This run uses the ASAP7 PDK with modified .lib files. The gates' delay, capacitance and power values were changed, so the results differ from those of the original ASAP7. The other PDK files (.lef, .gds, wire RC) are unchanged.

[src/rtl/dram_ctrl_pkg.sv]
// Shared definitions for the DRAM command scheduler: controller states,
// address slicing and the pin levels driven while the bus is parked.
package dram_ctrl_pkg;

  localparam int ROW_BITS = 11;
  localparam int COL_BITS = 10;

  // Byte address layout: row in [22:12], column (word) in [11:2].
  localparam int ROW_LSB = 12;
  localparam int COL_LSB = 2;

  typedef enum logic [2:0] {
    S_IDLE,
    S_PRE,
    S_ACT,
    S_COL,
    S_RD1,
    S_RD2,
    S_REF
  } dram_state_e;

  localparam logic       IDLE_CSN  = 1'b1;
  localparam logic       IDLE_RASN = 1'b1;
  localparam logic       IDLE_CASN = 1'b1;
  localparam logic [3:0] IDLE_WEN  = 4'hF;

endpackage

[src/rtl/dram_refresh_timer.sv]
// Refresh interval counter with a saturating pending flag; the flag is
// cleared by the controller's refresh-done pulse. Built only with DRAM_REFRESH_EN.
`ifdef DRAM_REFRESH_EN
module dram_refresh_timer #(
  parameter int REF_PERIOD = 1024
) (
  input  logic clk,
  input  logic rst,
  input  logic refresh_done,
  output logic pending
);

  localparam int CNT_W = (REF_PERIOD > 1) ? $clog2(REF_PERIOD) : 1;
  localparam logic [CNT_W-1:0] LAST = CNT_W'(REF_PERIOD - 1);

  logic [CNT_W-1:0] count;
  logic             expire;

  assign expire = (count == LAST);

  // A fresh expiry wins over a same-cycle clear so no interval is skipped.
  always_ff @(posedge clk or posedge rst) begin
    if (rst) begin
      count   <= '0;
      pending <= 1'b0;
    end else begin
      count <= expire ? '0 : count + 1'b1;
      if (expire)
        pending <= 1'b1;
      else if (refresh_done)
        pending <= 1'b0;
    end
  end

endmodule
`endif

[src/rtl/dram_arbiter.sv]
// Two-port DRAM command scheduler with open-page tracking and round-robin
// arbitration. Periodic RAS-only refresh is built in when DRAM_REFRESH_EN is defined.
module dram_arbiter
  import dram_ctrl_pkg::dram_state_e, dram_ctrl_pkg::S_IDLE, dram_ctrl_pkg::S_PRE,
         dram_ctrl_pkg::S_ACT, dram_ctrl_pkg::S_COL, dram_ctrl_pkg::S_RD1,
         dram_ctrl_pkg::S_RD2, dram_ctrl_pkg::S_REF, dram_ctrl_pkg::ROW_LSB,
         dram_ctrl_pkg::COL_LSB, dram_ctrl_pkg::IDLE_CSN, dram_ctrl_pkg::IDLE_RASN,
         dram_ctrl_pkg::IDLE_CASN, dram_ctrl_pkg::IDLE_WEN;
#(
  parameter int REF_PERIOD = 1024,
  parameter int ROW_BITS   = dram_ctrl_pkg::ROW_BITS,
  parameter int COL_BITS   = dram_ctrl_pkg::COL_BITS
) (
  input  logic                clk,
  input  logic                rst,
  // Handshake: reqN is held with stable fields until the one-cycle ackN;
  // on a read, rdataN is valid only in the ackN cycle.
  input  logic                req0,
  input  logic [22:0]         addr0,
  input  logic                we0,
  input  logic [3:0]          wmask0,
  input  logic [31:0]         wdata0,
  output logic                ack0,
  output logic [31:0]         rdata0,
  input  logic                req1,
  input  logic [22:0]         addr1,
  input  logic                we1,
  input  logic [3:0]          wmask1,
  input  logic [31:0]         wdata1,
  output logic                ack1,
  output logic [31:0]         rdata1,
  input  logic [31:0]         DRAM_Q,
  output logic                DRAM_CSn,
  output logic [3:0]          DRAM_WEn,
  output logic                DRAM_RASn,
  output logic                DRAM_CASn,
  output logic [ROW_BITS-1:0] DRAM_A,
  output logic [31:0]         DRAM_D,
  output dram_state_e         state_dbg
);

  dram_state_e         state, state_nxt;
  logic                row_open;
  logic [ROW_BITS-1:0] open_row;
  logic                rr_ptr;

  logic                port_q;
  logic                we_q;
  logic [ROW_BITS-1:0] row_q;
  logic [COL_BITS-1:0] col_q;
  logic [3:0]          mask_q;
  logic [31:0]         wdata_q;

  // ref_busy: a refresh sequence owns the bus; pre_to_idle: the PRE after REF.
  logic                ref_busy;
  logic                pre_to_idle;
  logic                ref_pending;
  logic [ROW_BITS-1:0] ref_row;

  logic                any_req;
  logic                win_port;
  logic [ROW_BITS-1:0] win_row;
  logic                take_req;
  logic                done;

  assign any_req  = req0 | req1;
  assign win_port = (req0 && req1) ? rr_ptr : req1;
  assign win_row  = win_port ? addr1[ROW_LSB +: ROW_BITS] : addr0[ROW_LSB +: ROW_BITS];
  assign take_req = (state == S_IDLE) && !ref_pending && any_req;

  assign state_dbg = state;
  assign rdata0    = DRAM_Q;
  assign rdata1    = DRAM_Q;

  always_comb begin
    state_nxt = state;
    case (state)
      S_IDLE: begin
        if (ref_pending)
          state_nxt = row_open ? S_PRE : S_REF;
        else if (any_req) begin
          if (row_open && (win_row == open_row))
            state_nxt = S_COL;
          else if (row_open)
            state_nxt = S_PRE;
          else
            state_nxt = S_ACT;
        end
      end
      S_PRE:   state_nxt = pre_to_idle ? S_IDLE : (ref_busy ? S_REF : S_ACT);
      S_ACT:   state_nxt = S_COL;
      S_COL:   state_nxt = we_q ? S_IDLE : S_RD1;
      S_RD1:   state_nxt = S_RD2;
      S_RD2:   state_nxt = S_IDLE;
      S_REF:   state_nxt = S_PRE;
      default: state_nxt = S_IDLE;
    endcase
  end

  always_ff @(posedge clk or posedge rst) begin
    if (rst) begin
      state       <= S_IDLE;
      row_open    <= 1'b0;
      open_row    <= '0;
      rr_ptr      <= 1'b0;
      port_q      <= 1'b0;
      we_q        <= 1'b0;
      row_q       <= '0;
      col_q       <= '0;
      mask_q      <= '0;
      wdata_q     <= '0;
      ref_busy    <= 1'b0;
      pre_to_idle <= 1'b0;
    end else begin
      state <= state_nxt;
      if (take_req) begin
        port_q  <= win_port;
        rr_ptr  <= ~win_port;
        row_q   <= win_row;
        col_q   <= win_port ? addr1[COL_LSB +: COL_BITS] : addr0[COL_LSB +: COL_BITS];
        we_q    <= win_port ? we1 : we0;
        mask_q  <= win_port ? wmask1 : wmask0;
        wdata_q <= win_port ? wdata1 : wdata0;
      end
      if ((state == S_IDLE) && ref_pending)
        ref_busy <= 1'b1;
      if (state == S_ACT) begin
        row_open <= 1'b1;
        open_row <= row_q;
      end
      if (state == S_PRE) begin
        row_open    <= 1'b0;
        pre_to_idle <= 1'b0;
      end
      if (state == S_REF) begin
        ref_busy    <= 1'b0;
        pre_to_idle <= 1'b1;
      end
    end
  end

  assign done = ((state == S_COL) && we_q) || (state == S_RD2);
  assign ack0 = done && !port_q;
  assign ack1 = done && port_q;

  // RAS stays low in IDLE while a page is open so page hits skip ACT.
  always_comb begin
    DRAM_CSn  = 1'b0;
    DRAM_RASn = 1'b0;
    DRAM_CASn = IDLE_CASN;
    DRAM_WEn  = IDLE_WEN;
    DRAM_A    = '0;
    DRAM_D    = '0;
    case (state)
      S_IDLE: begin
        DRAM_CSn  = row_open ? 1'b0 : IDLE_CSN;
        DRAM_RASn = row_open ? 1'b0 : IDLE_RASN;
      end
      S_PRE:  DRAM_RASn = 1'b1;
      S_ACT:  DRAM_A    = row_q;
      S_COL: begin
        DRAM_CASn = 1'b0;
        DRAM_A    = ROW_BITS'(col_q);
        if (we_q) begin
          DRAM_WEn = ~mask_q;
          DRAM_D   = wdata_q;
        end
      end
      S_RD1, S_RD2: DRAM_A = ROW_BITS'(col_q);
      S_REF:  DRAM_A = ref_row;
      default: begin
        DRAM_CSn  = IDLE_CSN;
        DRAM_RASn = IDLE_RASN;
      end
    endcase
  end

  logic unused_addr_lsbs;
  assign unused_addr_lsbs = ^{addr0[1:0], addr1[1:0]};

`ifdef DRAM_REFRESH_EN
  logic ref_done;
  assign ref_done = (state == S_REF);

  dram_refresh_timer #(
    .REF_PERIOD(REF_PERIOD)
  ) u_refresh_timer (
    .clk          (clk),
    .rst          (rst),
    .refresh_done (ref_done),
    .pending      (ref_pending)
  );

  always_ff @(posedge clk or posedge rst) begin
    if (rst)
      ref_row <= '0;
    else if (ref_done)
      ref_row <= ref_row + 1'b1;
  end
`else
  assign ref_pending = 1'b0;
  assign ref_row     = '0;

  // The period only shapes hardware when refresh is built in.
  logic unused_ref_period;
  assign unused_ref_period = (REF_PERIOD > 0);
`endif

endmodule

[config.mk]
export PLATFORM = asap7
export DESIGN_NAME = dram_arbiter
export DESIGN_NICKNAME = d
export VERILOG_FILES = /design/src/rtl/dram_ctrl_pkg.sv /design/src/rtl/dram_refresh_timer.sv /design/src/rtl/dram_arbiter.sv
export SDC_FILE = /design/constraint.sdc
export NUM_CORES = 1
export LEC_CHECK = 0
export BUFFER_PORTS_ARGS = -buffer_cell BUFx2_ASAP7_75t_R
export CAP_MARGIN = 20
export CORE_MARGIN = 3
export CORE_UTILIZATION = 53
export CORNER = TC
export DETAILED_ROUTE_END_ITERATION = 7
export PLACE_DENSITY = 0.95
export RECOVER_POWER = 100
export SLEW_MARGIN = 10
export SYNTH_ARGS = -nofsm -noshare
export SYNTH_HDL_FRONTEND = slang
export SYNTH_SLANG_ARGS = --single-unit
export TC_NLDM_LIB_FILES = /design/modified/asap7sc7p5t_AO_RVT_TT_nldm_211120.lib /design/modified/asap7sc7p5t_INVBUF_RVT_TT_nldm_220122.lib /design/modified/asap7sc7p5t_OA_RVT_TT_nldm_211120.lib /design/modified/asap7sc7p5t_SIMPLE_RVT_TT_nldm_211120.lib /design/modified/asap7sc7p5t_SEQ_RVT_TT_nldm_220123.lib
[constraint.sdc]
# times in ps, capacitances in fF
create_clock -name clk -period 917 [get_ports clk]
set_input_delay 91.7 -clock clk [delete_from_list [all_inputs] [get_ports clk]]
set_output_delay 91.7 -clock clk [all_outputs]
set_load 1 [all_outputs]
[asap7_excerpts/config.mk]
# Some lines of asap7/config.mk
# A value set with ?= is a default, which the design's own settings replace.
export DONT_USE_CELLS          = *x1p*_ASAP7* *xp*_ASAP7*
export DONT_USE_CELLS          += SDF* ICG*
export MIN_ROUTING_LAYER       ?= M2
export MIN_CLK_ROUTING_LAYER   ?= M4
export MAX_ROUTING_LAYER       ?= M7
[asap7_excerpts/tech.lef]
# Some lines of asap7/lef/asap7_tech_1x_201209.lef
LAYER M1
  TYPE ROUTING ;
  DIRECTION VERTICAL ;
  PITCH 0.036 ;
  WIDTH 0.018 ;
END M1
LAYER M2
  TYPE ROUTING ;
  DIRECTION HORIZONTAL ;
  WIDTH 0.018 ;
  PITCH 0.045 0.036 ;
END M2
LAYER M3
  TYPE ROUTING ;
  DIRECTION VERTICAL ;
  PITCH 0.036 ;
  WIDTH 0.018 ;
END M3
LAYER M4
  TYPE ROUTING ;
  DIRECTION HORIZONTAL ;
  PITCH 0.048 ;
  WIDTH 0.024 ;
END M4
LAYER M5
  TYPE ROUTING ;
  DIRECTION VERTICAL ;
  PITCH 0.048 ;
  WIDTH 0.024 ;
END M5
LAYER M6
  TYPE ROUTING ;
  DIRECTION HORIZONTAL ;
  PITCH 0.064 ;
  WIDTH 0.032 ;
END M6
LAYER M7
  TYPE ROUTING ;
  DIRECTION VERTICAL ;
  PITCH 0.064 ;
  WIDTH 0.032 ;
  TYPE ROUTING ;
  DIRECTION VERTICAL ;
END M7
# Some lines of asap7/lef/asap7sc7p5t_28_R_1x_220121a.lef
SITE asap7sc7p5t
  CLASS CORE ;
  SIZE 0.054 BY 0.270 ;
END asap7sc7p5t
[asap7_excerpts/setRC.tcl]
# Some lines of asap7/setRC.tcl
# Resistance in kohm and capacitance in fF, per um of wire. Final timing uses extracted values instead.
set_layer_rc -layer M2 -resistance 4.62311E-02 -capacitance 1.84542E-01
set_layer_rc -layer M3 -resistance 3.63251E-02 -capacitance 1.53955E-01
set_layer_rc -layer M4 -resistance 2.03083E-02 -capacitance 1.89434E-01
set_layer_rc -layer M5 -resistance 1.93005E-02 -capacitance 1.71593E-01
set_layer_rc -layer M6 -resistance 1.18619E-02 -capacitance 1.76146E-01
set_layer_rc -layer M7 -resistance 1.25311E-02 -capacitance 1.47030E-01
set_wire_rc -signal -resistance 3.23151E-02 -capacitance 1.73323E-01
set_wire_rc -clock -resistance 5.13971E-02 -capacitance 1.44549E-01
[asap7_excerpts/modified/cells.lib]
/* modified .lib (not the original values) */
/* Excerpt of the modified library that the flow read. Cells: for some kinds of gate, the type with
   the most instances after synthesis of run 1. It also covers part of the worst setup path after
   layout of run 1. Delay tables are given for some arcs of that path, cut to the rows and columns
   near its slews and loads. The other tables are samples, cut to their first index points. Units
   and nominal conditions, the same in each file, are given once. Everything else is left out. */
/* /design/modified/asap7sc7p5t_AO_RVT_TT_nldm_211120.lib (modified) */
library (asap7sc7p5t_AO_RVT_TT_nldm_211120) {
  delay_model : table_lookup;
  capacitive_load_unit (1,ff);
  leakage_power_unit : "1pW";
  time_unit : "1ps";
  voltage_unit : "1V";
  nom_voltage : 0.7;
  lu_table_template (delay_template_7x7_x1) {
    variable_1 : input_net_transition;
    variable_2 : total_output_net_capacitance;
  }
  cell (AO21x1_ASAP7_75t_R) {
    area : 0.08748;
    leakage_power () {
      value : 76.4398;
    }
    pin (Y) {
      direction : output;
      function : "(A1 * A2) + (B)";
      max_capacitance : 46.08;
      timing () {
        related_pin : "A1";
        timing_sense : positive_unate;
        timing_type : combinational;
        cell_rise (delay_template_7x7_x1) {
          index_1 ("5, 10");
          index_2 ("0.72, 1.44, 2.88");
          values ( \
            "17.1651, 20.5341, 26.6561", \
            "18.3056, 21.6731, 27.7894" \
          );
        }
      }
    }
    pin (A1) {
      direction : input;
      capacitance : 0.472621;
    }
    pin (A2) {
      direction : input;
      capacitance : 0.484517;
    }
    pin (B) {
      direction : input;
      capacitance : 0.485126;
    }
  }
}
/* /design/modified/asap7sc7p5t_INVBUF_RVT_TT_nldm_220122.lib (modified) */
library (asap7sc7p5t_INVBUF_RVT_TT_nldm_211120) {
  lu_table_template (delay_template_7x7_x1) {
    variable_1 : input_net_transition;
    variable_2 : total_output_net_capacitance;
  }
  power_lut_template (power_template_7x7_x1) {
    variable_1 : input_transition_time;
    variable_2 : total_output_net_capacitance;
  }
  cell (BUFx2_ASAP7_75t_R) {
    area : 0.0729;
    leakage_power () {
      value : 80.4913;
    }
    pin (Y) {
      direction : output;
      function : "A";
      max_capacitance : 92.16;
      timing () {
        related_pin : "A";
        timing_sense : positive_unate;
        timing_type : combinational;
        cell_fall (delay_template_7x7_x1) {
          index_1 ("20, 40, 80");
          index_2 ("1.44, 2.88");
          values ( \
            "37.1815, 41.8378", \
            "47.2232, 52.1377", \
            "61.0749, 66.3697" \
          );
        }
      }
      internal_power () {
        related_pin : "A";
        rise_power (power_template_7x7_x1) {
          index_1 ("5, 10");
          index_2 ("1.44, 2.88, 5.76");
          values ( \
            "0.238096, 0.249482, 0.259764", \
            "0.233103, 0.243544, 0.255187" \
          );
        }
      }
    }
    pin (A) {
      direction : input;
      capacitance : 0.45948;
    }
  }
  cell (INVx11_ASAP7_75t_R) {
    area : 0.18954;
    pin (Y) {
      direction : output;
      function : "!A";
      max_capacitance : 368.64;
      timing () {
        related_pin : "A";
        timing_sense : negative_unate;
        timing_type : combinational;
        cell_rise (delay_template_7x7_x1) {
          index_1 ("40, 80, 160, 320");
          index_2 ("5.76, 11.52, 23.04");
          values ( \
            "22.8509, 29.9446, 40.6518", \
            "30.2724, 40.2351, 55.0838", \
            "40.6408, 53.9457, 74.7127", \
            "54.9799, 72.9047, 101.072" \
          );
        }
      }
    }
    pin (A) {
      direction : input;
      capacitance : 6.52281;
    }
  }
  cell (INVx1_ASAP7_75t_R) {
    area : 0.04374;
    leakage_power () {
      value : 35.8112;
    }
    pin (Y) {
      direction : output;
      function : "!A";
      max_capacitance : 46.08;
    }
    pin (A) {
      direction : input;
      capacitance : 0.638526;
    }
  }
}
/* /design/modified/asap7sc7p5t_OA_RVT_TT_nldm_211120.lib (modified) */
library (asap7sc7p5t_OA_RVT_TT_nldm_211120) {
  lu_table_template (delay_template_7x7_x1) {
    variable_1 : input_net_transition;
    variable_2 : total_output_net_capacitance;
  }
  power_lut_template (power_template_7x7_x1) {
    variable_1 : input_transition_time;
    variable_2 : total_output_net_capacitance;
  }
  cell (OA21x2_ASAP7_75t_R) {
    area : 0.10206;
    leakage_power () {
      value : 99.5803;
    }
    pin (Y) {
      direction : output;
      function : "(A1 * B) + (A2 * B)";
      max_capacitance : 92.16;
      timing () {
        related_pin : "A1";
        timing_sense : positive_unate;
        timing_type : combinational;
        cell_rise (delay_template_7x7_x1) {
          index_1 ("5, 10");
          index_2 ("1.44, 2.88, 5.76");
          values ( \
            "24.6108, 28.9139, 36.3824", \
            "26.3854, 30.6855, 38.1448" \
          );
        }
      }
      internal_power () {
        related_pin : "B";
        when : "(!A1 * A2)";
        rise_power (power_template_7x7_x1) {
          index_1 ("5, 10");
          index_2 ("1.44, 2.88");
          values ( \
            "0.197377, 0.206915", \
            "0.193169, 0.20242" \
          );
        }
      }
    }
    pin (A1) {
      direction : input;
      capacitance : 0.604606;
    }
    pin (A2) {
      direction : input;
      capacitance : 0.637531;
    }
    pin (B) {
      direction : input;
      capacitance : 0.624193;
    }
  }
}
/* /design/modified/asap7sc7p5t_SIMPLE_RVT_TT_nldm_211120.lib (modified) */
library (asap7sc7p5t_SIMPLE_RVT_TT_nldm_211120) {
  lu_table_template (delay_template_7x7_x1) {
    variable_1 : input_net_transition;
    variable_2 : total_output_net_capacitance;
  }
  cell (AND3x1_ASAP7_75t_R) {
    area : 0.08748;
    leakage_power () {
      value : 53.4028;
    }
    pin (Y) {
      direction : output;
      function : "(A * B * C)";
      max_capacitance : 46.08;
      timing () {
        related_pin : "A";
        timing_sense : positive_unate;
        timing_type : combinational;
        cell_rise (delay_template_7x7_x1) {
          index_1 ("5, 10");
          index_2 ("0.72, 1.44, 2.88");
          values ( \
            "37.0164, 43.4087, 54.3406", \
            "39.2063, 45.6785, 56.4849" \
          );
        }
      }
    }
    pin (A) {
      direction : input;
      capacitance : 0.495394;
    }
    pin (B) {
      direction : input;
      capacitance : 0.464533;
    }
    pin (C) {
      direction : input;
      capacitance : 0.463924;
    }
  }
  cell (NAND2x1_ASAP7_75t_R) {
    area : 0.08748;
    leakage_power () {
      value : 54.7413;
    }
    pin (Y) {
      direction : output;
      function : "(!A) + (!B)";
      max_capacitance : 46.08;
      timing () {
        related_pin : "A";
        timing_sense : negative_unate;
        timing_type : combinational;
        cell_rise (delay_template_7x7_x1) {
          index_1 ("5, 10");
          index_2 ("0.72, 1.44, 2.88");
          values ( \
            "15.0468, 19.3449, 27.7281", \
            "17.5341, 21.9733, 30.3285" \
          );
        }
      }
    }
    pin (A) {
      direction : input;
      capacitance : 1.24763;
    }
    pin (B) {
      direction : input;
      capacitance : 1.24782;
    }
  }
  cell (NOR2x1_ASAP7_75t_R) {
    area : 0.08748;
    pin (Y) {
      direction : output;
      function : "(!A * !B)";
      max_capacitance : 46.08;
      timing () {
        related_pin : "B";
        timing_sense : negative_unate;
        timing_type : combinational;
        cell_fall (delay_template_7x7_x1) {
          index_1 ("160, 320");
          index_2 ("0.72, 1.44, 2.88");
          values ( \
            "24.8172, 32.0633, 43.5084", \
            "33.4564, 43.3176, 58.5905" \
          );
        }
      }
    }
    pin (A) {
      direction : input;
      capacitance : 1.16158;
    }
    pin (B) {
      direction : input;
      capacitance : 1.17993;
    }
  }
  cell (NOR2x2_ASAP7_75t_R) {
    area : 0.1458;
    leakage_power () {
      value : 73.8567;
    }
    pin (Y) {
      direction : output;
      function : "(!A * !B)";
      max_capacitance : 92.16;
    }
    pin (A) {
      direction : input;
      capacitance : 2.23972;
    }
    pin (B) {
      direction : input;
      capacitance : 2.37896;
    }
  }
  cell (OR2x4_ASAP7_75t_R) {
    area : 0.11664;
    pin (Y) {
      direction : output;
      function : "(A) + (B)";
      max_capacitance : 184.32;
      timing () {
        related_pin : "B";
        timing_sense : positive_unate;
        timing_type : combinational;
        cell_rise (delay_template_7x7_x1) {
          index_1 ("80, 160, 320");
          index_2 ("23.04, 46.08, 92.16, 184.32");
          values ( \
            "120.101, 160.26, 239.929, 399.589", \
            "145.709, 185.635, 265.272, 424.513", \
            "180.24, 220.141, 299.805, 459.45" \
          );
        }
      }
    }
    pin (A) {
      direction : input;
      capacitance : 0.475097;
    }
    pin (B) {
      direction : input;
      capacitance : 0.488756;
    }
  }
  cell (OR3x1_ASAP7_75t_R) {
    area : 0.08748;
    leakage_power () {
      value : 45.4418;
    }
    pin (Y) {
      direction : output;
      function : "(A) + (B) + (C)";
      max_capacitance : 46.08;
    }
    pin (A) {
      direction : input;
      capacitance : 0.556018;
    }
    pin (B) {
      direction : input;
      capacitance : 0.519878;
    }
    pin (C) {
      direction : input;
      capacitance : 0.520147;
    }
  }
  cell (TIEHIx1_ASAP7_75t_R) {
    area : 0.04374;
    leakage_power () {
      value : 0.666393;
    }
    pin (H) {
      direction : output;
      function : "1";
    }
  }
  cell (XOR2x2_ASAP7_75t_R) {
    area : 0.16038;
    leakage_power () {
      value : 122.04;
    }
    pin (Y) {
      direction : output;
      function : "(A * !B) + (!A * B)";
      max_capacitance : 92.16;
      timing () {
        related_pin : "A";
        timing_sense : positive_unate;
        timing_type : combinational;
        when : "!B";
        cell_rise (delay_template_7x7_x1) {
          index_1 ("5, 10");
          index_2 ("1.44, 2.88");
          values ( \
            "28.8926, 33.7927", \
            "30.4057, 35.3024" \
          );
        }
      }
    }
    pin (A) {
      direction : input;
      capacitance : 0.966879;
    }
    pin (B) {
      direction : input;
      capacitance : 1.02063;
    }
  }
}
/* /design/modified/asap7sc7p5t_SEQ_RVT_TT_nldm_220123.lib (modified) */
library (asap7sc7p5t_SEQ_RVT_TT_nldm_220123) {
  lu_table_template (delay_template_7x7) {
    variable_1 : input_net_transition;
    variable_2 : total_output_net_capacitance;
  }
  power_lut_template (passive_power_template_7x1) {
    variable_1 : input_transition_time;
  }
  cell (DFFASRHQNx1_ASAP7_75t_R) {
    area : 0.37908;
    leakage_power () {
      value : 135.621;
    }
    pin (QN) {
      direction : output;
      function : "IQN";
      max_capacitance : 46.08;
      timing () {
        related_pin : "CLK";
        timing_sense : non_unate;
        timing_type : rising_edge;
        cell_fall (delay_template_7x7) {
          index_1 ("20, 40");
          index_2 ("5.76, 11.52, 23.04");
          values ( \
            "78.0213, 97.6967, 132.981", \
            "83.1826, 102.872, 138.129" \
          );
        }
      }
    }
    pin (CLK) {
      direction : input;
      capacitance : 0.50456;
      internal_power () {
        when : "(!D * !RESETN * !SETN * !QN)";
        rise_power (passive_power_template_7x1) {
          index_1 ("5, 10");
          values ( \
            "0.37382, 0.369751" \
          );
        }
      }
    }
    pin (D) {
      direction : input;
      capacitance : 0.61223;
    }
    pin (RESETN) {
      direction : input;
      capacitance : 0.806371;
    }
    pin (SETN) {
      direction : input;
      capacitance : 1.1766;
    }
    ff (IQN,IQNN) {
      clear : "!SETN";
      clocked_on : "CLK";
      next_state : "!D";
      preset : "!RESETN";
    }
  }
}
Results with the modified .lib:
# Yosys cells after proc, flatten, opt, wreduce, memory -nomap -nowiden
# Index checks and enable logic that the tools add are counted.
totals:
  register_bits: 77
  out_inout_bits: 119
  inputBits: 156
  elab_cells: 64
op_classes:
  mux: 27
  eq_ne: 8
  bitwise: 3
  n_reduce_logical: 14
op_table:
  columns: ["op", "count"]
  rows:
  - ["32-bit 2-to-1 mux", 3]
  - ["11-bit case mux with 2 select lines", 1]
  - ["3-bit case mux with 6 select lines", 1]
  - ["3-bit 2-to-1 mux", 4]
  - ["4-bit 2-to-1 mux", 3]
  - ["11-bit == test", 1]
  - ["11-bit 2-to-1 mux", 1]
  - ["10-bit 2-to-1 mux", 1]
  - ["3-bit == test (second input constant)", 3]
  - ["1-bit 2-to-1 mux", 9]
  - ["3-bit by 2-bit == test with 1-bit output (second input constant)", 2]
  - ["1-bit logical AND", 6]
  - ["6-bit OR reduction", 1]
  - ["5-bit OR reduction", 1]
  - ["2-bit 2-to-1 mux", 2]
  - ["4-bit inverter", 1]
  - ["1-bit case mux with 2 select lines", 2]
  - ["2-bit nonzero test", 2]
  - ["3-bit by 1-bit == test with 1-bit output (second input constant)", 1]
  - ["3-bit logical NOT", 1]
  - ["3-bit OR reduction", 1]
  - ["2-bit inequality test (second input constant)", 1]
  - ["1-bit logical NOT", 1]
  - ["1-bit logical OR", 1]
  - ["2 further kinds", 2]

# Logic depth before layout (Yosys ltp)
# Gate-level depths: netlist of run 1.
depth:
  word_depth: 8
  mapped_depth: 8
  ltp_nobuf: 6

# Least setup slack after synthesis of run 1
# No wires, ideal clock.
synth_path:
  path_kind: "register to output"
  startpoint: "register state[2], in the netlist state_dbg[2]"
  endpoint: "output DRAM_D[10]"
  n_path_buf: 4
  stages_incl_launch_ff: 9
  setup_slack_ps: 490.8
  t_required_ps: 825.3
  arrival_ps: 334.5
  path_cell_list: "DFFASRHQNx1 > BUFx12f > INVx11 > OR3x1 > BUFx6f > OR2x6 > BUFx12f > BUFx12f > NOR2x2"
synth_between:
  elab_chain_len: 2
synth_lines:
  columns: ["item", "line_no", "source"]
  rows:
  - ["from (decl)", "dram_arbiter.sv:42", "dram_state_e state, state_nxt;"]
  - ["from (signal assigned)", "dram_arbiter.sv:115", "state <= state_nxt;"]
  - ["3-bit by 2-bit == test with 1-bit output", "dram_arbiter.sv:154", "case (state)"]
  - ["32-bit 2-to-1 mux", "dram_arbiter.sv:154", null]
  - ["to (decl)", "dram_arbiter.sv:38", "output logic [31:0] DRAM_D,"]
# No other way between the ends.

# Final worst setup path of run 1
layout_path:
  startpoint: "register state[2], in the netlist state_dbg[2]"
  endpoint: "output DRAM_D[0]"
# Same word-level chain as after synthesis.

# Use of the excerpt's cells after synthesis of run 1
synth_cell_usage:
  columns: ["cell_type", "count", "area_um2"]
  rows:
  - ["BUFx2", 85, 6.196]
  - ["DFFASRHQNx1", 76, 28.810]
  - ["AND3x1", 64, 5.599]
  - ["NAND2x1", 61, 5.336]
  - ["OA21x2", 60, 6.124]
  - ["AO21x1", 60, 5.249]
  - ["NOR2x2", 30, 4.374]
  - ["OR3x1", 8, 0.700]
  - ["NOR2x1", 7, 0.612]
  - ["INVx1", 7, 0.306]
  - ["XOR2x2", 6, 0.962]
  - ["INVx11", 1, 0.190]
  - ["TIEHIx1", 1, 0.044]
  - ["types not in the excerpt (22)", 81, 10.439]
  - ["all cells", 547, 74.941]

# Slew, load and delay along the final worst setup path of run 1
# With extracted wires. A load is pins plus wire; the timer also models wire resistance, so a delay can differ from the table's value at that load.
layout_launch:
  path_kind: "register to output"
  launch_clock_arrival_ps: 101.2
layout_path_arcs:
  columns: ["cell_type", "arc", "edges", "wire_delay_in_ps", "input_slew_ps", "fanout", "output_load_fF", "arc_delay_ps", "out_arrival_ps"]
  rows:
  - ["DFFASRHQNx1", "CLK to QN", "rise to fall", 0.0, 38.8, 10, 13.02, 106.2, 207.4]
  - ["INVx11", "A to Y", "fall to rise", 2.0, 97.8, 6, 4.32, 29.8, 239.2]
  - ["OR3x1", "A to Y", "rise to rise", 0.4, 35.1, 8, 5.94, 72.6, 312.1]
  - ["OR2x4", "B to Y", "rise to rise", 0.9, 100.2, 32, 78.43, 212.5, 525.5]
  - ["NOR2x1", "B to Y", "rise to fall", 21.3, 343.0, 1, 0.50, 31.6, 578.4]
  - ["BUFx2", "A to Y", "fall to fall", 0.0, 41.2, 1, 1.56, 47.9, 626.4]
layout_path_end:
  arrival_ps: 626.6
  t_required_ps: 825.3
  setup_slack_ps: 198.7

Results with the modified .lib:
==> results of run 1 <==
[per-layer routing]
layer	GRT usage [%]	vias up
M6	0.319	2
M4	5.08	198
M3	13.3	451
M5	5.38	37
M7	0	-
M2	12.9	2881
M1	-	2032
[per-stage QoR]
stage | hold WS, ps | util (%)
after global routing | 14.7 | 63.0
after CTS | 17.9 | 63.2
final | 19.7 | 63.0
after floorplan | 53.4 | -
after detailed placement | 55.9 | 61.8
after global placement | 54.9 | 61.8
[critical path, stage by stage (launching register included)]
cell,delay (ps)
DFFASRHQNx1,106
INVx11,30
OR3x1,73
OR2x4,212
NOR2x1,32
BUFx2,48
[power groups by stage]
stage	registers (µW)	clock network (µW)	logic, µW
2_1_floorplan	307	0	351
3_3_place_gp	318	0	381
3_5_place_dp	319	0	388
4_1_cts	314	86.1	389
5_1_grt	318	88.8	408
6_report	314	85.4	389
[final cells by class]
class,instances,area [µm²]
Tie cell,76,3.32
Multi-Input combinational cell,352,36.0
Inverter,9,0.539
Timing Repair Buffer,183,13.4
Tap cell,86,2.51
Fill cell,655,50.8
Clock inverter,3,0.204
Clock buffer,13,1.74
Sequential cell,76,28.8
[cells in the final DEF (no fill, tap or decap)]
cell type    instances
BUFx2              180
AOI221x1             1
INVx11               1
OA21x2              60
AO31x2               1
NOR2x2              30
NOR2x1               7
XOR2x2               6
DFFASRHQNx1         76
BUFx3                4
AO21x1              60
OA221x2              1
OAI22x1             11
INVx1                8
AND2x2              13
NAND2x2              1
BUFx4                9
AND3x1              64
INVx4                1
INVx2                2
OR5x2                1
AOI21x1             13
OAI21x1              2
OA222x2              1
OR2x2                1
OR3x1                8
AOI211x1             2
BUFx6f               2
NAND2x1             61
AND5x1               1
AOI22x1              1
BUFx24               1
OA211x2              2
TIEHIx1             76
OR2x4                1
AO22x1               3
[state kept, by name, indices dropped and copies added (netlist names)]
signal	count
port_q	1
open_row	11
rr_ptr	1
row_q	11
col_q	10
pre_to_idle	1
state_dbg	3
mask_q	4
wdata_q	32
row_open	1
we_q	1
[cells by family after synthesis]
logic type / after synthesis / share of synthesized area [%]
other cells: 1 / 0.0584
buf+inv: 118 / 13.4
compound gates: 158 / 22.3
flops: 76 / 38.4
xor+xnor: 6 / 1.28
simple gates: 188 / 24.6
[worst max-delay path by stage]
stage	cells past startpoint	startpoint	endpoint	slack [ps]
after floorplan	1	rst	col_q[0]	454
after global placement	5	state_dbg[2]	DRAM_D[29]	378
after detailed placement	5	state_dbg[2]	DRAM_D[30]	373
after CTS	5	state_dbg[2]	DRAM_D[24]	259
after global routing	5	state_dbg[2]	DRAM_D[31]	176
final	5	state_dbg[2]	DRAM_D[0]	199
==> key figures, run 1 <==
Global routing
  • Total gr overflow: 0
  • Vias in the first global route: about 5,300
  • Largest net degree at the start of global routing: 61
  • Overall Global Routing Usage: 7.38%
  • Global-route wire length before repair: about 3 mm

Pwr
  • Switching part of the total power: between 30% and 40%
  • Max rail drop VDD: 3.49 mV
  • Logic gate share of total power: 49.3%
  • Clock share of power: 10.8%
  • Pwr Total: between 700 and 800 µW
  • NetSw: 270 µW
  • Power density over the cells: 9110 nW/µm²
  • Seq pwr share: about 40%
  • P_int: approximately 520 µW
  • Leak: about 0.033 µW

Clock tree
  • Post-CTS Setup Bufs: 0
  • CTS max path bufs: 2
  • CTS tree: done
  • Clock transition at path regs: ~39 ps
  • CTS Root Cell: BUFx4
  • Clock latency on the worst-skew pair: 102 ps
  • Post-cts hold buffer count: 0
  • Resized Gates After CTS: 0
  • CTS buffer count: 9
  • Sink Count: 76
  • CTS HTree Levels: 3

Logic synthesis
  • Synth top area share: between 30% and 40%
  • Gate Count Post-Synth: approximately 550
  • Count leader, synth: BUFx2
  • Ys async rst share: 100%
  • Top FF cell, synth: DFFASRHQNx1
  • Top post-synthesis cells by area: DFFASRHQNx1 (38%), BUFx2 (8.3%), OA21x2 (8.2%)
  • Yosys top cell by area: DFFASRHQNx1
  • #FFs+latches synth: 76
  • Post-synthesis area per instance: 0.137 µm²
  • Count of cell types in the netlist: 35
  • Proportion of synthesized chip area in sequential cells: 38.4%
  • Most instantiated cells after synthesis: BUFx2 (85), DFFASRHQNx1 (76), AND3x1 (64), NAND2x1 (61)
  • Syn. warnings: 1
  • Synth Cell Area: roughly 75 µm²

Route
  • First-pass iteration count of the detailed router: 4
  • M4 wire length: 335 µm
  • Post-Route WL: just over 2 mm
  • M3 Wirelength: around 880 µm
  • Routed vias: approximately 5,600
  • Wl on M2: 545 µm
  • DRC: 0
  • Drt first-iter violations: 118
  • Final ANT Viol Nets: 0
  • Vias per cell: between 7 and 8
  • DR WL/cell: ~2.5 µm

Placed design
  • Hpwl dp: between 1.5 and 2 mm
  • Pre-CTS WS: around 370 ps
  • IO Port Bufs: roughly 170
  • Placed cell count: 782
  • Routability cong.: approximately 0.54
  • Area after DPL: ~85 µm²

Cells and area
  • Nets: around 860
  • Share of cells above drive strength 1: roughly 45%
  • Antenna Cells: 0
  • Area growth, synth to finish: 15.4%
  • Final cell count without fillers: 798
  • Fin area: ~87 µm²

Min path
  • Cell depth of the worst min-delay path: 3
  • Worst hold endpoint: wdata_q[19]
  • HP Start: wdata0[19]
  • Type of the most critical hold path: in2reg

Worst setup path
  • Critical Path End Type: output port
  • CP Class: reg2out
  • R2R Path Start: state_dbg[2]
  • Max Fanout on Critical Path: 32
  • FF-to-FF path depth: 5
  • Crit path launch type: flip-flop
  • Reg2Reg Setup Slack: slightly below 300 ps
  • Worst R2R End: wdata_q[6]
  • Critical path arrival: 627 ps
  • Worst EP required: between 800 and 900 ps

Floorplanning
  • Core Area: 137 µm²
  • Height of the die: 17.9 µm
  • Horiz. Die Dim: 17.9 µm
  • Core Rows: 43
  • Initial Utilization: 54.6%
  • DIE AREA: about 320 µm²
  • I/O pin cnt: roughly 280

Run status
  • Failing checks: slew limit
  • Status: finished, violations left

STA
  • Worst-margin pin slew: 532 ps
  • Clock skew: about 7 ps
  • Slew Limit Fails: 69
  • Final hold violation count: 0
  • Total Negative Setup Slacks: 0 ps
  • F_max: roughly 1400 MHz
  • Clock period minus final worst setup slack: slightly above 700 ps
  • Final setup violation count: 0
  • Rel. slew slack: -66.3%
  • Setup ws final: 199 ps
  • Final worst path period share: 78.3%
  • RSZ-0062 raised after global routing: no

Run
  • Max Cap Viol: 0
Note: power is estimated with default switching activity, not from simulation.
==> run 2: changes to the inputs <==
--- a/config.mk
+++ b/config.mk
@@ -8,10 +8,10 @@
 export BUFFER_PORTS_ARGS = -buffer_cell BUFx2_ASAP7_75t_R
 export CAP_MARGIN = 20
 export CORE_MARGIN = 3
-export CORE_UTILIZATION = 53
+export CORE_UTILIZATION = 44
 export CORNER = TC
 export DETAILED_ROUTE_END_ITERATION = 7
-export PLACE_DENSITY = 0.95
+export PLACE_DENSITY = 0.89
 export RECOVER_POWER = 100
 export SLEW_MARGIN = 10
 export SYNTH_ARGS = -nofsm -noshare
==> constraint.sdc (replaced) <==
# times in ps, capacitances in fF
create_clock -name clk -period 615 [get_ports clk]
set_input_delay 61.5 -clock clk [delete_from_list [all_inputs] [get_ports clk]]
set_output_delay 61.5 -clock clk [all_outputs]
set_load 1 [all_outputs]
Results with the modified .lib:
==> key figures, run 2 (synthesis gave the netlist of run 1 again) <==
Run status
  • Status: finished, violations left (unchanged)
  • Failing checks: capacitance limit, slew limit (was slew limit)

Cells and area
  • Multi-input gate area: 36.1 µm² (was 36.0 µm²)
  • Top flop regs: wdata_q x32, open_row x11, row_q x11 (unchanged)
  • Share of cells above drive strength 1: 46.0% (was 44.7%)
  • Fillers: 843 (was 655)
  • Register area: 28.8 µm² (unchanged)
  • Most frequent cells in the layout: BUFx2 (193), DFFASRHQNx1 (76), TIEHIx1 (76) (was BUFx2 (180), DFFASRHQNx1 (76), TIEHIx1 (76))
  • Util after Layout: 53.5% (was 63.0%)
  • Max FFs per register: 32 (unchanged)
  • Nets: 881 (was 863)
  • Top reg by flops: wdata_q (unchanged)
  • Area growth, synth to finish: 17.9% (was 15.4%)
  • Antenna Cells: 0 (unchanged)
  • Commonest non-fill, non-tap cell in the layout: BUFx2 (unchanged)

Route
  • Wl on M2: 620 µm (was 545 µm)
  • Post-Route WL: 1.98 mm (was 2.03 mm)
  • Vias per cell: 6.79 (was 7.02)
  • M3 Wirelength: 841 µm (was 875 µm)
  • M4 wire length: 300 µm (was 335 µm)
  • Final ANT Viol Nets: 0 (unchanged)
  • First-pass iteration count of the detailed router: 4 (unchanged)
  • Routed vias: 5,599 (was 5,601)
  • DR WL/cell: 2.41 µm (was 2.54 µm)
  • Drt first-iter violations: 74 (was 118)
  • DRC: 0 (unchanged)

Worst setup path
  • Reg2Reg Setup Slack: 37 ps (was 288 ps)
  • Worst R2R End: wdata_q[2] (was wdata_q[6])
  • CP startpoint: state_dbg[2] (unchanged)
  • CP max-delay cell: DFFASRHQNx1 (was OR2x4)
  • R2R Path Start: state_dbg[2] (unchanged)
  • Crit path launch type: flip-flop (unchanged)
  • Max Fanout on Critical Path: 17 (was 32)
  • FF-to-FF path depth: 6 (was 5)
  • Critical Path Sink: DRAM_D[7] (was DRAM_D[0])
  • Ordered list of cells on the worst path: INVx11, OR3x1, OR2x6, BUFx6f, NOR2x2, BUFx2 (was INVx11, OR3x1, OR2x4, NOR2x1, BUFx2)
  • CP Class: reg2out (unchanged)
  • Worst EP required: 554 ps (was 825 ps)
  • CP peak stage delay: 93 ps (was 212 ps)
  • Critical Path End Type: output port (unchanged)
  • Critical path arrival: 524 ps (was 627 ps)

Floorplanning
  • Core Rows: 47 (was 43)
  • DIE AREA: 363 µm² (was 320 µm²)
  • Horiz. Die Dim: 19.1 µm (was 17.9 µm)
  • Core Area: 165 µm² (was 137 µm²)
  • Height of the die: 19.1 µm (was 17.9 µm)
  • I/O pin cnt: 275 (unchanged)
  • Initial Utilization: 45.4% (was 54.6%)

Global routing
  • Overall Global Routing Usage: 6.40% (was 7.38%)
  • Vias in the first global route: 5,122 (was 5,330)
  • Total gr overflow: 0 (unchanged)
  • Global-route wire length before repair: 2.91 mm (was 2.99 mm)
  • Largest net degree at the start of global routing: 63 (was 61)

Clock tree
  • CTS HTree Levels: 3 (unchanged)
  • CTS buffer count: 9 (unchanged)
  • CTS tree: done (unchanged)
  • CTS Root Cell: BUFx4 (unchanged)
  • CTS max path bufs: 2 (unchanged)
  • Clock latency on the worst-skew pair: 104 ps (was 102 ps)
  • Clock transition at path regs: 40 ps (was 39 ps)
  • Resized Gates After CTS: 0 (unchanged)
  • Sink Count: 76 (unchanged)

Run
  • Max Cap Viol: 1 (was 0)

Min path
  • Type of the most critical hold path: in2reg (unchanged)
  • HP Start: wmask0[3] (was wdata0[19])

STA
  • Clock period minus final worst setup slack: a little under 600 ps
  • Worst-margin pin slew: 823 ps (was 532 ps)
  • Final setup violation count: 0 (unchanged)
  • Slew Limit Fails: 155 (was 69)
  • Hold WS: 7.22 ps (was 19.7 ps)
  • F_max: roughly 1700 MHz
  • Total Negative Setup Slacks: 0 ps (unchanged)
  • RSZ-0062 raised after global routing: no (unchanged)
  • Rel. slew slack: -157% (was -66.3%)
  • Final worst path period share: 95.3%
  • Final hold violation count: 0 (unchanged)
  • Clock skew: 7.71 ps (was 7.01 ps)

Pwr
  • NetSw: 403 µW (was 270 µW)
  • Clock share of power: 10.9% (was 10.8%)
  • Max rail drop VDD: 2.56 mV (was 3.49 mV)
  • Power density over the cells: 13,400 nW/µm² (was 9110 nW/µm²)
  • Leak: 0.0347 µW (was 0.0333 µW)
  • P_int: 777 µW (was 518 µW)
  • Switching part of the total power: 34.1% (was 34.2%)
  • Seq pwr share: 39.5% (was 39.8%)
  • Logic gate share of total power: 49.6% (was 49.3%)

Placed design
  • IO Port Bufs: 174 (unchanged)
  • Routability cong.: 0.548 (was 0.535)
  • Hpwl dp: 1.52 mm (was 1.63 mm)
-- run 2: changes by cell type in the layout (fill, tap and decap cells not counted) --
cell,delta
OR2x4,-1
OR2x6,+1
BUFx3,+2
BUFx6f,+3
BUFx2,+13
-- run 2: per-stage QoR --
stage	cell area (µm²)	std cells	total power, µW	setup WS, ps
6_report	88.4	824	1180	29.2
2_1_floorplan	78.2	622	981	182
4_1_cts	87.8	812	1180	9.68
3_3_place_gp	85.7	795	1050	116
3_5_place_dp	85.7	795	1060	113
5_1_grt	88.4	824	1220	10.4
-- run 2: final cells by class --
type	count	area share, %
clock inverter	3	0.231
timing repair buffer	201	16.9
multi-input combinational	352	40.8
tie	76	3.76
sequential	76	32.6
tap	94	3.10
inverter	9	0.610
clock buffer	13	1.96
-- run 2: how the worst min path moves through the flow --
stage	to	slack, ps	cells past startpoint
6_report	mask_q[3]	7	3
5_1_grt	wdata_q[2]	0.01	3
4_1_cts	col_q[7]	3	3
3_5_place_dp	open_row[9]	55	1
3_3_place_gp	open_row[9]	55	1
2_1_floorplan	open_row[10]	53	1
-- run 2: repair_timing --
action,CTS,global route
endpoints found under the hold margin,1,10
setup endpoints to repair,0,18
setup buffers,0,2
hold buffers,1,10
-- run 2: metal layers --
layer / global-route usage [%] / part of all wire, %
M4: 4.15 / 15
M3: 11.2 / 42
M2: 12.0 / 31
M7: 0 / 0
M5: 4.43 / 11
M6: 0.150 / 0.15
-- run 2: power by group through the flow --
stage               logic, µW  clock network [µW]  registers (µW)
finish                    586                 128             467
global route              616                 134             472
CTS                       583                 130             468
detailed placement        581                   0             476
global placement          576                   0             474
floorplan                 523                   0             458
-- run 2: critical path: cells and delay by family, from the launching register on --
family | cells | cell delay (ps)
flip-flops | 1 | 93
AND/OR/NAND/NOR | 3 | 168
buffers and inverters | 3 | 135
==> run 3: changes to the inputs <==
--- a/config.mk
+++ b/config.mk
@@ -5,13 +5,13 @@
 export SDC_FILE = /design/constraint.sdc
 export NUM_CORES = 1
 export LEC_CHECK = 0
-export BUFFER_PORTS_ARGS = -buffer_cell BUFx2_ASAP7_75t_R
 export CAP_MARGIN = 20
 export CORE_MARGIN = 3
-export CORE_UTILIZATION = 44
+export CORE_UTILIZATION = 55
 export CORNER = TC
 export DETAILED_ROUTE_END_ITERATION = 7
-export PLACE_DENSITY = 0.89
+export DONT_BUFFER_PORTS = 1
+export PLACE_DENSITY = 0.86
 export RECOVER_POWER = 100
 export SLEW_MARGIN = 10
 export SYNTH_ARGS = -nofsm -noshare
Results with the modified .lib:
==> key figures, run 3 (synthesis gave the netlist of run 1 again) <==
Run status
  • Status: finished, violations left (unchanged)
  • Failing checks: slew limit (was capacitance limit, slew limit)

Pwr
  • Power density over the cells: 13,500 nW/µm² (was 13,400 nW/µm²)
  • P_int: 699 µW (was 777 µW)
  • NetSw: 383 µW (was 403 µW)
  • Max rail drop VDD: 5.13 mV (was 2.56 mV)
  • Leak: 0.0287 µW (was 0.0347 µW)
  • Switching part of the total power: 35.4% (was 34.1%)
  • Clock share of power: 9.8% (was 10.9%)
  • Seq pwr share: 42.8% (was 39.5%)
  • Logic gate share of total power: 47.4% (was 49.6%)

Clock tree
  • CTS HTree Levels: 3 (unchanged)
  • Post-cts hold buffer count: 82 (was 1)
  • CTS max path bufs: 2 (unchanged)
  • Clock latency on the worst-skew pair: 103 ps (was 104 ps)
  • Resized Gates After CTS: 0 (unchanged)
  • CTS Root Cell: BUFx4 (unchanged)
  • Clock transition at path regs: 38 ps (was 40 ps)
  • CTS tree: done (unchanged)
  • Sink Count: 76 (unchanged)
  • CTS buffer count: 9 (unchanged)
  • Post-CTS Setup Bufs: 0 (unchanged)

Route
  • Final ANT Viol Nets: 0 (unchanged)
  • DR WL/cell: 2.85 µm (was 2.41 µm)
  • Routed vias: 5,496 (was 5,599)
  • Post-Route WL: 2.07 mm (was 1.98 mm)
  • Vias per cell: 7.57 (was 6.79)
  • DRC: 0 (unchanged)
  • Drt first-iter violations: 146 (was 74)
  • First-pass iteration count of the detailed router: 4 (unchanged)

Floorplanning
  • Horiz. Die Dim: 17.7 µm (was 19.1 µm)
  • I/O pin cnt: 275 (unchanged)
  • Core Rows: 42 (was 47)
  • DIE AREA: 312 µm² (was 363 µm²)
  • Height of the die: 17.7 µm (was 19.1 µm)
  • Initial Utilization: 56.9% (was 45.4%)
  • Core Area: 132 µm² (was 165 µm²)

STA
  • Total Negative Setup Slacks: 0 ps (unchanged)
  • Final hold violation count: 0 (unchanged)
  • F_max: 1720 MHz (was 1710 MHz)
  • Rel. slew slack: -121% (was -157%)
  • Clock period minus final worst setup slack: 581 ps (was 586 ps)
  • Slew Limit Fails: 48 (was 155)
  • Worst-margin pin slew: 708 ps (was 823 ps)
  • Clock skew: 6.72 ps (was 7.71 ps)
  • Setup ws final: 34.0 ps (was 29.2 ps)
  • Final worst path period share: 94.5% (was 95.3%)
  • Final setup violation count: 0 (unchanged)
  • RSZ-0062 raised after global routing: no (unchanged)

Placed design
  • IO Port Bufs: 0 (was 174)
  • Routability cong.: 0.534 (was 0.548)
  • Hpwl dp: 1.47 mm (was 1.52 mm)
  • Pre-CTS WS: 131 ps (was 113 ps)

Worst setup path
  • FF-to-FF path depth: 5 (was 6)
  • CP Class: reg2out (unchanged)
  • CP startpoint: state_dbg[2] (unchanged)
  • Worst R2R End: wdata_q[3] (was wdata_q[2])
  • R2R Path Start: state_dbg[2] (unchanged)
  • Crit path launch type: flip-flop (unchanged)
  • Ordered list of cells on the worst path: INVx11, OR3x1, OR2x6, BUFx3, NOR2x2 (was INVx11, OR3x1, OR2x6, BUFx6f, NOR2x2, BUFx2)
  • Worst EP required: 554 ps (about the same)
  • CP max-delay cell: DFFASRHQNx1 (unchanged)
  • Max Fanout on Critical Path: 18 (was 17)
  • Critical Path End Type: output port (unchanged)
  • Critical path arrival: 520 ps (was 524 ps)
  • Reg2Reg Setup Slack: 45 ps (was 37 ps)
  • CP peak stage delay: 108 ps (was 93 ps)

Cells and area
  • Fillers: 599 (was 843)
  • Register area: 28.8 µm² (unchanged)
  • Most frequent cells in the layout: BUFx2 (110), DFFASRHQNx1 (76), TIEHIx1 (76) (was BUFx2 (193), DFFASRHQNx1 (76), TIEHIx1 (76))
  • Max FFs per register: 32 (unchanged)
  • Commonest non-fill, non-tap cell in the layout: BUFx2 (unchanged)
  • Multi-input gate area: 35.3 µm² (was 36.1 µm²)
  • Area growth, synth to finish: 7.16% (was 17.9%)
  • Top flop regs: wdata_q x32, open_row x11, row_q x11 (unchanged)
  • Share of cells above drive strength 1: 36.6% (was 46.0%)
  • Top reg by flops: wdata_q (unchanged)
  • Nets: 793 (was 881)
  • Antenna Cells: 0 (unchanged)

Min path
  • Worst hold endpoint: col_q[3] (was mask_q[3])
  • Type of the most critical hold path: in2reg (unchanged)
  • Cell depth of the worst min-delay path: 3 (unchanged)
  • HP Start: addr1[5] (was wmask0[3])

Global routing
  • Total gr overflow: 0 (unchanged)
  • Vias in the first global route: 5,064 (was 5,122)
  • Overall Global Routing Usage: 7.40% (was 6.40%)
  • Global-route wire length before repair: 2.91 mm (about the same)
  • Largest net degree at the start of global routing: 64 (was 63)

Run
  • Max Cap Viol: 0 (was 1)
run 3: how the worst max path moves through the flow:
stage	to	slack [ps]	cells after the start
6_report	DRAM_D[19]	34	5
5_1_grt	DRAM_D[19]	12	5
3_3_place_gp	state_dbg[1]	145	6
2_1_floorplan	col_q[0]	182	1
3_5_place_dp	state_dbg[1]	131	6
4_1_cts	DRAM_D[29]	28	5
run 3: layer usage:
| layer | vias up | global-route usage (%) | wire, µm |
|---|---|---|---|
| M5 | 42 | 5.89 | 263 |
| M3 | 477 | 13.2 | 907 |
| M6 | 4 | 0.343 | 8 |
| M1 | 1892 | - | - |
| M7 | - | 0 | 0 |
| M4 | 200 | 4.42 | 289 |
| M2 | 2881 | 13.1 | 600 |
run 3: worst max-delay path: cells and delay by family (launching register included):
kind | cells | cell delay, ps
DFF | 1 | 108
and+or+nand+nor | 3 | 170
buffers and inverters | 2 | 126
run 3: metrics by stage:
stage          util, %  hold slack, ps  std cells  cell area, µm²  total power (µW)
6_report          61.0            7.26        726            80.3              1080
2_1_floorplan        -            53.4        622            78.2               981
4_1_cts           60.7          0.0119        706            79.9              1090
3_5_place_dp      55.0            55.8        608            72.4               977
5_1_grt           61.0           0.108        726            80.3              1120
3_3_place_gp      55.0            55.0        608            72.4               968
run 3: cell type report:
type / count / area share, %
multi-input combinational: 352 / 44.0
sequential: 76 / 35.9
timing repair buffer: 113 / 10.4
tie: 76 / 4.14
tap: 84 / 3.05
clock buffer: 14 / 1.76
inverter: 9 / 0.672
clock inverter: 2 / 0.145
run 3: power by group through the flow:
stage | logic, µW | clock network (µW) | registers (µW)
6_report | 512 | 106 | 464
5_1_grt | 536 | 111 | 468
4_1_cts | 520 | 107 | 468
3_5_place_dp | 501 | 0 | 476
3_3_place_gp | 494 | 0 | 474
2_1_floorplan | 523 | 0 | 458
